==> src/rtl/tt_um_unload_if.sv <==
// Handshake and payload bundle for the weight readback transmitter.
// The slave side is the transmitter; the master side is the host/consumer.
interface tt_um_unload_if #(
    parameter int unsigned MAX_IN_LEN  = 16,
    parameter int unsigned MAX_OUT_LEN = 8
);
    logic [2*MAX_IN_LEN*MAX_OUT_LEN-1:0] ui_weights;
    logic [6:0]                          ui_param;
    logic                                ui_start;
    logic                                ui_ready;
    logic [MAX_IN_LEN-1:0]               uo_data;
    logic                                uo_valid;
    logic                                uo_busy;
    logic                                uo_done;

    modport master (
        output ui_weights, ui_param, ui_start, ui_ready,
        input  uo_data, uo_valid, uo_busy, uo_done
    );

    modport slave (
        input  ui_weights, ui_param, ui_start, ui_ready,
        output uo_data, uo_valid, uo_busy, uo_done
    );
endinterface

==> src/rtl/tt_um_unload.sv <==
// Serialises the packed 2-bit weight matrix column by column, MSB plane then LSB plane,
// with rows above the latched last-row index masked to zero.
module tt_um_unload #(
    parameter int unsigned MAX_IN_LEN  = 16,
    parameter int unsigned MAX_OUT_LEN = 8
) (
    input logic           clk,
    input logic           rst_n,
    tt_um_unload_if.slave io_bus
);
    localparam int unsigned MAX_OUT_BITS = (MAX_OUT_LEN > 1) ? $clog2(MAX_OUT_LEN) : 1;
    localparam int unsigned W_BITS       = 2 * MAX_IN_LEN * MAX_OUT_LEN;

    typedef enum logic [1:0] {StIdle, StMsb, StLsb, StDone} state_t;

    state_t                  r_state, w_state_nxt;
    logic [MAX_OUT_BITS-1:0] r_col, w_col_nxt;
    logic [MAX_OUT_BITS-1:0] r_last_col, w_last_col_nxt, w_col_clamped;
    logic [3:0]              r_last_row, w_last_row_nxt;
    logic [MAX_IN_LEN-1:0]   r_data, w_data_nxt;
    logic                    r_valid, w_valid_nxt;
    logic                    r_busy, w_busy_nxt;
    logic                    r_done, w_done_nxt;
    logic                    w_accept;

    function automatic logic [MAX_IN_LEN-1:0] f_plane(
        input logic [W_BITS-1:0]       weights,
        input logic [MAX_OUT_BITS-1:0] col,
        input logic                    msb,
        input logic [3:0]              last_row
    );
        logic [MAX_IN_LEN-1:0] plane;
        plane = '0;
        for (int i = 0; i < int'(MAX_IN_LEN); i++) begin
            if (i <= int'(last_row)) begin
                plane[i] = weights[2*(i*int'(MAX_OUT_LEN) + int'(col)) + int'(msb)];
            end
        end
        return plane;
    endfunction

    // Oversized column requests are clamped once, when the dump is latched.
    always_comb begin
        if (int'(io_bus.ui_param[2:0]) > int'(MAX_OUT_LEN) - 1) begin
            w_col_clamped = MAX_OUT_BITS'(MAX_OUT_LEN - 1);
        end else begin
            w_col_clamped = MAX_OUT_BITS'(io_bus.ui_param[2:0]);
        end
    end

    assign w_accept = r_valid & io_bus.ui_ready;

    always_comb begin
        w_state_nxt    = r_state;
        w_col_nxt      = r_col;
        w_last_col_nxt = r_last_col;
        w_last_row_nxt = r_last_row;
        w_data_nxt     = r_data;
        w_valid_nxt    = r_valid;
        w_busy_nxt     = r_busy;
        w_done_nxt     = 1'b0;
        unique case (r_state)
            StIdle: begin
                if (io_bus.ui_start) begin
                    w_last_col_nxt = w_col_clamped;
                    w_last_row_nxt = io_bus.ui_param[6:3];
                    w_col_nxt      = '0;
                    w_data_nxt     = f_plane(io_bus.ui_weights, '0, 1'b1, io_bus.ui_param[6:3]);
                    w_valid_nxt    = 1'b1;
                    w_busy_nxt     = 1'b1;
                    w_state_nxt    = StMsb;
                end
            end
            StMsb: begin
                if (w_accept) begin
                    w_data_nxt  = f_plane(io_bus.ui_weights, r_col, 1'b0, r_last_row);
                    w_state_nxt = StLsb;
                end
            end
            StLsb: begin
                if (w_accept) begin
                    if (r_col == r_last_col) begin
                        w_valid_nxt = 1'b0;
                        w_data_nxt  = '0;
                        w_done_nxt  = 1'b1;
                        w_state_nxt = StDone;
                    end else begin
                        w_col_nxt   = r_col + MAX_OUT_BITS'(1);
                        w_data_nxt  = f_plane(io_bus.ui_weights, r_col + MAX_OUT_BITS'(1), 1'b1,
                                              r_last_row);
                        w_state_nxt = StMsb;
                    end
                end
            end
            StDone: begin
                w_busy_nxt  = 1'b0;
                w_state_nxt = StIdle;
            end
            default: w_state_nxt = StIdle;
        endcase
    end

    always_ff @(posedge clk or negedge rst_n) begin
        if (!rst_n) begin
            r_state    <= StIdle;
            r_col      <= '0;
            r_last_col <= '0;
            r_last_row <= '0;
            r_data     <= '0;
            r_valid    <= 1'b0;
            r_busy     <= 1'b0;
            r_done     <= 1'b0;
        end else begin
            r_state    <= w_state_nxt;
            r_col      <= w_col_nxt;
            r_last_col <= w_last_col_nxt;
            r_last_row <= w_last_row_nxt;
            r_data     <= w_data_nxt;
            r_valid    <= w_valid_nxt;
            r_busy     <= w_busy_nxt;
            r_done     <= w_done_nxt;
        end
    end

    assign io_bus.uo_data  = r_data;
    assign io_bus.uo_valid = r_valid;
    assign io_bus.uo_busy  = r_busy;
    assign io_bus.uo_done  = r_done;
endmodule

==> src/flat_wrapper.sv <==
// flat-port wrapper written by rule: the top's interface ports become plain ports
module tt_um_unload_flat 
#(
    parameter int unsigned MAX_IN_LEN  = 16,
    parameter int unsigned MAX_OUT_LEN = 8
)
  (clk, rst_n, io_bus_ui_weights, io_bus_ui_param, io_bus_ui_start, io_bus_ui_ready, io_bus_uo_data, io_bus_uo_valid, io_bus_uo_busy, io_bus_uo_done);
  tt_um_unload_if #(.MAX_IN_LEN(MAX_IN_LEN), .MAX_OUT_LEN(MAX_OUT_LEN)) io_bus_i ();
  input logic clk;
  input logic rst_n;
  input wire logic [$bits(io_bus_i.ui_weights)-1:0] io_bus_ui_weights;
  input wire logic [$bits(io_bus_i.ui_param)-1:0] io_bus_ui_param;
  input wire logic [$bits(io_bus_i.ui_start)-1:0] io_bus_ui_start;
  input wire logic [$bits(io_bus_i.ui_ready)-1:0] io_bus_ui_ready;
  output wire logic [$bits(io_bus_i.uo_data)-1:0] io_bus_uo_data;
  output wire logic [$bits(io_bus_i.uo_valid)-1:0] io_bus_uo_valid;
  output wire logic [$bits(io_bus_i.uo_busy)-1:0] io_bus_uo_busy;
  output wire logic [$bits(io_bus_i.uo_done)-1:0] io_bus_uo_done;
  assign io_bus_i.ui_weights = io_bus_ui_weights;
  assign io_bus_i.ui_param = io_bus_ui_param;
  assign io_bus_i.ui_start = io_bus_ui_start;
  assign io_bus_i.ui_ready = io_bus_ui_ready;
  assign io_bus_uo_data = io_bus_i.uo_data;
  assign io_bus_uo_valid = io_bus_i.uo_valid;
  assign io_bus_uo_busy = io_bus_i.uo_busy;
  assign io_bus_uo_done = io_bus_i.uo_done;
  tt_um_unload #(.MAX_IN_LEN(MAX_IN_LEN), .MAX_OUT_LEN(MAX_OUT_LEN)) u_core (.clk(clk), .rst_n(rst_n), .io_bus(io_bus_i));
endmodule
==> config.mk <==
export PLATFORM = ihp-sg13g2
export DESIGN_NAME = tt_um_unload_flat
export DESIGN_NICKNAME = d
export VERILOG_FILES = /design/src/rtl/tt_um_unload_if.sv /design/src/rtl/tt_um_unload.sv /design/src/flat_wrapper.sv
export SDC_FILE = /design/constraint.sdc
export NUM_CORES = 1
export LEC_CHECK = 0
export BUFFER_PORTS_ARGS = -buffer_cell sg13g2_buf_4
export CORE_MARGIN = 30
export CORE_UTILIZATION = 50
export DETAILED_ROUTE_END_ITERATION = 10
export PLACE_DENSITY = 0.95
export SYNTH_ARGS = -nofsm -noshare
export SYNTH_HDL_FRONTEND = slang
export SYNTH_SLANG_ARGS = --single-unit
==> constraint.sdc <==
create_clock -name clk -period 2.55 [get_ports clk]
set_clock_uncertainty 0.05 [all_clocks]
set_input_delay 0 -clock clk [delete_from_list [all_inputs] [get_ports clk]]
set_output_delay 0 -clock clk [all_outputs]
set_load 0.01 [all_outputs]
==> metrics.yaml, run 1 <==
sta:
  drv_fanout: 0
  hold_viol_final: 0
  finalCritPeriodShare: 0.764
  finalMaxSlewViolations: 0
  tns_ns: 0
  finalSetupViolCount: 0
  rsz0062_at_grt: "false"
  worstMarginPinSlew_ns: 0.574
  fin_crit_ns: 1.95
  slew_headroom: 0.771
  clock.fmax_mhz: 513
drt:
  first_pass_iters: 5
  wl_per_cell_um: 44.9
  wl_metal4_um: 3200
  wl_metal2_um: 16000
  drt_iter0_drc: 543
  wl_um: 33400
  ant_nets: 0
  via_count: 5260
  drc: 0
  wl_metal3_um: 14200
  viasPerCell: 7.07
synth:
  ys_warn_count: 1
  ys.flop_type: "dfrbpq_1"
  ys_ff_latch: 31
  ys_seq_area_frac: 0.217
  synthDistinctLibCells: 34
  syn-cell-area_mm2: 0.00701
  syn_nets: 694
  syn_avg_cell_area_um2: 16.4
  syn-instance-count: 427
cts:
  cts_sinks: 31
  cts_setup_buffers: 0
  root_buffer: "buf_4"
  cts.repair.resized: 0
  clockBufferDepth: 2
  path_clk_slew_ns: 0.04
  clock_latency_ns: 0.23
  cts_max_level: 3
  cts_tree: "built"
  cts-buffers-inserted: 9
pwr:
  p_int_mw: 2.10
  switchingPower_mw: 1.18
  p_clk_frac: 0.077
  power.share.combinational: 0.603
  powerDensity_mw_per_mm2: 291
  irDropWorstVdd_v: 0.00642
  power.leakage_nw: 295
  seqPwrFrac: 0.321
  swShare: 0.360
floorplanning:
  core-area_mm2: 0.0138
  die_w_um: 178
  initial_utilization: 0.507
  pin_count: 286
  well_tap_count: 0
  dieArea_mm2: 0.0318
  fp.dieH_um: 178
  rows: 31
finish:
  diodes: 0
  final_cells: 744
  nFillCells: 465
  final_util: 0.817
  area_delta_synth_final_pct: 61.3
  drive_above_1_share: 0.410
  nNetsFinal: 1012
global_route:
  grt_usage: 0.138
  antenna_found_initial: 0
  grt-ovfl-total: 0
  grt_pass1_vias: 5206
  grt_pass1_wl_um: 45500
  grt_max_degree: 9
setup_path:
  end_kind: "flip-flop"
  cp_data_required_time_ns: 2.61
  worstSetupPathType: "reg2reg"
  critPathArrivalTime_ns: 2.01
  cp_max_fo: 8
  startpoint_type: "flip-flop"
placed_design:
  numPortBuffers: 285
  dp_cells: 717
  dpl.hpwl_um: 29000
  globalplace.congestion: 0.655
job:
  maxCapViolCount: 0
outcome:
  status: "finished, final reports clean"
worst_hold_path:
  min_path_type: "in2reg"
[placed cells by master, fill, tap and decap left out, types with 3 or more instances in the layout]
| master | count |
|---|---|
| buf_4 | 294 |
| a22oi_1 | 24 |
| buf_1 | 48 |
| a21oi_1 | 38 |
| or2_1 | 6 |
| nand2_1 | 16 |
| nor3_1 | 11 |
| nand4_1 | 5 |
| mux2_1 | 42 |
| dfrbpq_1 | 31 |
| o21ai_1 | 48 |
| a21o_1 | 3 |
| mux4_1 | 42 |
| nand2b_1 | 10 |
| nand3_1 | 12 |
| nor2_1 | 27 |
| a221oi_1 | 12 |
| nor2b_1 | 14 |
| xnor2_1 | 5 |
| dlygate4sd3_1 | 17 |
| inv_1 | 11 |
| and2_1 | 13 |
| buf_2 | 3 |
[stage by stage]
stage	power [mW]	hold slack, ns	cell area, µm²	setup slack [ns]
6_report	3.29	0.0206	11300	0.601
5_1_grt	3.43	0.00779	11300	0.552
4_1_cts	3.23	0.00449	11300	0.682
3_5_place_dp	2.95	0.151	10900	0.688
3_3_place_gp	2.86	0.146	10900	0.835
2_1_floorplan	2.36	0.0470	7010	1.37
[worst max-delay path, stage by stage (launching register included)]
cell and delay, ns:
dfrbpq_1 0.27, buf_2 0.19, buf_2 0.15, buf_1 0.16, buf_1 0.30, mux4_1 0.33, nor2_1 0.10, nor2_1 0.10
o21ai_1 0.12, a22oi_1 0.07
[routing by layer]
layer,up-vias,share of wire,track usage
Metal1,2322,-,-
Metal4,9,0.096,0.0178
Metal5,-,0.0020,0
Metal2,2483,0.48,0.346
Metal3,446,0.42,0.206
[state kept, by name, summed over array words and instances, names as in the netlist]
| name | cells |
|---|---|
| u_core.io_bus.uo_valid | 1 |
| u_core.r_state | 2 |
| u_core.io_bus.uo_data | 16 |
| u_core.io_bus.uo_busy | 1 |
| u_core.r_last_col | 3 |
| u_core.io_bus.uo_done | 1 |
| u_core.r_col | 3 |
| u_core.r_last_row | 4 |
[final timing paths]
kind / to / start / depth (start not counted) / slack (ns)
max: u_core.io_bus.uo_data[11] / u_core.r_col[1] / 9 / 0.60
min: u_core.io_bus.uo_data[6] / io_bus_ui_weights[97] / 5 / 0.02
max reg2reg: u_core.io_bus.uo_data[11] / u_core.r_col[1] / 9 / 0.60
min reg2reg: u_core.io_bus.uo_data[2] / u_core.io_bus.uo_data[2] / 2 / 0.25
max in group asynchronous: u_core.io_bus.uo_data[4] / rst_n / 3 / 1.81
min in group asynchronous: u_core.r_state[1] / rst_n / 2 / 0.29
[power groups by stage]
stage          clock network [mW]  registers, mW  logic [mW]
2_1_floorplan                   0           1.03        1.34
3_3_place_gp                    0           1.05        1.81
3_5_place_dp                    0           1.05        1.90
4_1_cts                     0.253           1.05        1.92
5_1_grt                     0.271           1.07        2.09
6_report                    0.252           1.05        1.98
[kinds of logic after synthesis]
group / share of synthesized area
compound gates: 0.179
xor+xnor: 0.0104
buf+inv: 0.0989
flops: 0.217
mux: 0.340
simple gates: 0.155
[timing repair]
| item | CTS | global route |
|---|---|---|
| setup endpoints to repair | 0 | 0 |
| hold buffers | 17 | 0 |
| hold endpoints to repair | 18 | 0 |
[cell type report]
type | count | area [µm²] | area share
clock buffer | 9 | 131 | 0.0116
clock inverter | 1 | 5.44 | 0.000482
inverter | 11 | 61.7 | 0.00546
multi-input combinational | 339 | 4800 | 0.424
sequential | 31 | 1520 | 0.134
timing repair buffer | 353 | 4790 | 0.424
[synth_stat cells, types with 2 or more instances]
cell type / instances / share of area
nand4_1: 5 / 0.0078
mux4_1: 42 / 0.23
xnor2_1: 5 / 0.010
mux2_1: 42 / 0.11
nand2_1: 16 / 0.017
or2_1: 6 / 0.0078
buf_8: 9 / 0.030
a21o_1: 3 / 0.0054
buf_1: 7 / 0.0072
nand2b_1: 10 / 0.013
nor2_1: 27 / 0.028
dfrbpq_1: 31 / 0.22
and2_1: 13 / 0.017
a21oi_1: 38 / 0.049
a22oi_1: 24 / 0.037
a221oi_1: 12 / 0.025
nand3_1: 12 / 0.016
nor3_1: 11 / 0.014
nand2_2: 2 / 0.0031
nand2b_2: 2 / 0.0041
inv_1: 10 / 0.0078
o21ai_1: 48 / 0.062
buf_4: 11 / 0.023
nor2b_1: 14 / 0.018
buf_2: 18 / 0.023
Note: power is estimated with default switching activity, not from simulation.
==> run 2, diff against run 1 <==
--- a/config.mk
+++ b/config.mk
@@ -7,7 +7,7 @@
 export LEC_CHECK = 0
 export BUFFER_PORTS_ARGS = -buffer_cell sg13g2_buf_4
 export CORE_MARGIN = 30
-export CORE_UTILIZATION = 50
+export CORE_UTILIZATION = 46
 export DETAILED_ROUTE_END_ITERATION = 10
 export PLACE_DENSITY = 0.95
 export SYNTH_ARGS = -nofsm -noshare
==> constraint.sdc (replaced) <==
create_clock -name clk -period 2.03 [get_ports clk]
set_clock_uncertainty 0.05 [all_clocks]
set_input_delay 0 -clock clk [delete_from_list [all_inputs] [get_ports clk]]
set_output_delay 0 -clock clk [all_outputs]
set_load 0.01 [all_outputs]
==> metrics.yaml, run 2 (same netlist as run 1, synthesis figures left out) <==
outcome:
  status: "finished, final reports clean"
drt:
  first_pass_iters: 4  # -1
  wl_per_cell_um: 44.6  # -0.65%
  wl_metal3_um: 14200  # +0.20%
  drt_iter0_drc: 575  # +5.9%
  wl_metal2_um: 15900  # -0.74%
  wl_um: 33200  # -0.78%
  drc: 0  # unchanged
  wl_metal4_um: 3060  # -4.2%
  via_count: 5207  # -1.0%
  viasPerCell: 7.01  # -0.87%
  ant_nets: 0  # unchanged
pwr:
  powerDensity_mw_per_mm2: 365  # +26%
  power.leakage_nw: 361  # +22%
  irDropWorstVdd_v: 0.0163  # +150%
cts:
  cts.repair.resized: 0  # unchanged
  cts_sinks: 31  # unchanged
  clockBufferDepth: 2  # unchanged
  clock_latency_ns: 0.23  # about the same
  holdBufCountCts: 14  # -3
  cts_tree: "built"
  cts_setup_buffers: 0  # unchanged
  root_buffer: "buf_4"
  cts_max_level: 3  # unchanged
  path_clk_slew_ns: 0.05  # about the same
  cts-buffers-inserted: 9  # unchanged
sta:
  worstMarginPinSlew_ns: 0.501  # -0.0725 ns
  finalCritPeriodShare: 0.954  # +0.190
  slew_headroom: 0.800  # +0.0289
  clock.fmax_mhz: 516  # +0.61%
  drv_fanout: 0  # unchanged
  tns_ns: 0  # unchanged
  fin_crit_ns: 1.94  # -0.0118 ns
  finalSetupViolCount: 0  # unchanged
  holdWs_ns: 0.0276  # +0.00701 ns
  finalMaxSlewViolations: 0  # unchanged
  rsz0062_at_grt: "false"
  hold_viol_final: 0  # unchanged
finish:
  multi_input_area_mm2: 0.00480  # unchanged
  largest_reg_flops: 16  # unchanged
  diodes: 0  # unchanged
  mostFrequentLayoutCells: "buf_4 (294), buf_1 (49), o21ai_1 (48)"
  drive_above_1_share: 0.412  # +0.00190
  regArea_mm2: 0.00152  # unchanged
  final_common_cell: "buf_4"
  nFillCells: 533  # +15%
  nNetsFinal: 1011  # -0.099%
  area_delta_synth_final_pct: 60.8
setup_path:
  critPathArrivalTime_ns: 1.98  # -0.03 ns
  worst_path_largest_cell_delay_ns: 0.40  # +0.07 ns
  critPathSlowestCell: "dlygate4sd3_1"
  end_kind: "flip-flop"
  r2r-end: "u_core.io_bus.uo_data[15]"
  startpoint_type: "flip-flop"
  rrSetupSlack_ns: 0.09  # -0.51 ns
  cp_max_fo: 7  # -1
  path_common_cell: "buf_1"
  path_cells: "buf_1 > xnor2_1 > buf_1 > and2_1 > nand4_1 > dlygate4sd3_1 > nor2_1 > a21oi_1 > o21ai_1"
  cp_data_required_time_ns: 2.07  # -0.54 ns
  cp_top_family: "buffers and inverters"
  worstSetupPathType: "reg2reg"
  r2r_cells: 9  # unchanged
  path_buf_inv: 3  # -1
  rr_startpoint: "u_core.r_state[1]"
worst_hold_path:
  min_path_type: "in2reg"
  hold_start: "io_bus_ui_weights[161]"
  hold_depth: 5  # unchanged
  hold_end: "u_core.io_bus.uo_data[10]"
global_route:
  grt_pass1_vias: 5160  # -0.88%
  grt_pass1_wl_um: 46000  # +1.1%
  grt_max_degree: 9  # unchanged
  antenna_found_initial: 0  # unchanged
  grt_usage: 0.129  # -0.00897
  grt-ovfl-total: 0  # unchanged
placed_design:
  dpl.hpwl_um: 29400  # +1.4%
  globalplace.congestion: 0.664  # +1.3%
  numPortBuffers: 285  # unchanged
floorplanning:
  rows: 32  # +3.2%
  initial_utilization: 0.472  # -0.0350
  pin_count: 286  # unchanged
  die_w_um: 183  # +2.8%
  well_tap_count: 0  # unchanged
  fp.dieH_um: 183  # +2.8%
  dieArea_mm2: 0.0337  # +5.7%
  core-area_mm2: 0.0149  # +7.4%
job:
  maxCapViolCount: 0  # unchanged
[run 2: changes by cell type in the layout (fill, tap and decap cells not counted), sizes merged]
cell,previous run,this run
dlygate4sd3,17,14
buf,345,347
[run 2: per-stage QoR]
stage / utilization / cell area [µm²] / power, mW / cells / setup WS (ns)
2_1_floorplan: - / 7010 / 2.97 / 427 / 0.852
3_3_place_gp: 0.734 / 10900 / 3.62 / 719 / 0.394
3_5_place_dp: 0.734 / 10900 / 3.73 / 719 / 0.252
4_1_cts: 0.758 / 11300 / 4.05 / 743 / 0.174
5_1_grt: 0.758 / 11300 / 4.31 / 743 / 0.0455
6_report: 0.758 / 11300 / 4.12 / 743 / 0.0925
[run 2: area by class of cell]
type	instances	share of cell area
clock buffer	9	0.0116
sequential	31	0.135
multi-input combinational	339	0.426
inverter	11	0.00547
timing repair buffer	352	0.422
clock inverter	1	0.000483
[run 2: report_power, final]
| group | total, mW | switching [mW] | internal (mW) |
|---|---|---|---|
| Sequential | 1.33 | 0.151 | 1.18 |
| Combinational | 2.48 | 1.18 | 1.30 |
| Clock | 0.307 | 0.144 | 0.163 |
[run 2: how the worst max path moves through the flow]
stage | from | endpoint | slack [ns] | cells past startpoint
after floorplan | u_core.r_col[0] | u_core.io_bus.uo_data[8] | 0.85 | 6
after global placement | u_core.r_col[1] | u_core.io_bus.uo_data[15] | 0.39 | 7
after detailed placement | u_core.r_col[1] | u_core.io_bus.uo_data[9] | 0.25 | 8
after CTS | u_core.r_state[1] | u_core.io_bus.uo_data[15] | 0.17 | 9
after global routing | u_core.r_state[1] | u_core.io_bus.uo_data[15] | 0.05 | 9
final | u_core.r_state[1] | u_core.io_bus.uo_data[15] | 0.09 | 9
[run 2: tightest hold or removal path, cell delays in order]
cell	delay, ns
buf_4	0.06
o21ai_1	0.06
o21ai_1	0.06
nand2_1	0.04
a22oi_1	0.04
[run 2: layer usage]
layer | share of wire | track usage | vias up
Metal1 | - | - | 2321
Metal2 | 0.48 | 0.320 | 2473
Metal3 | 0.43 | 0.194 | 409
Metal4 | 0.092 | 0.0179 | 4
Metal5 | 0.00094 | 0 | -
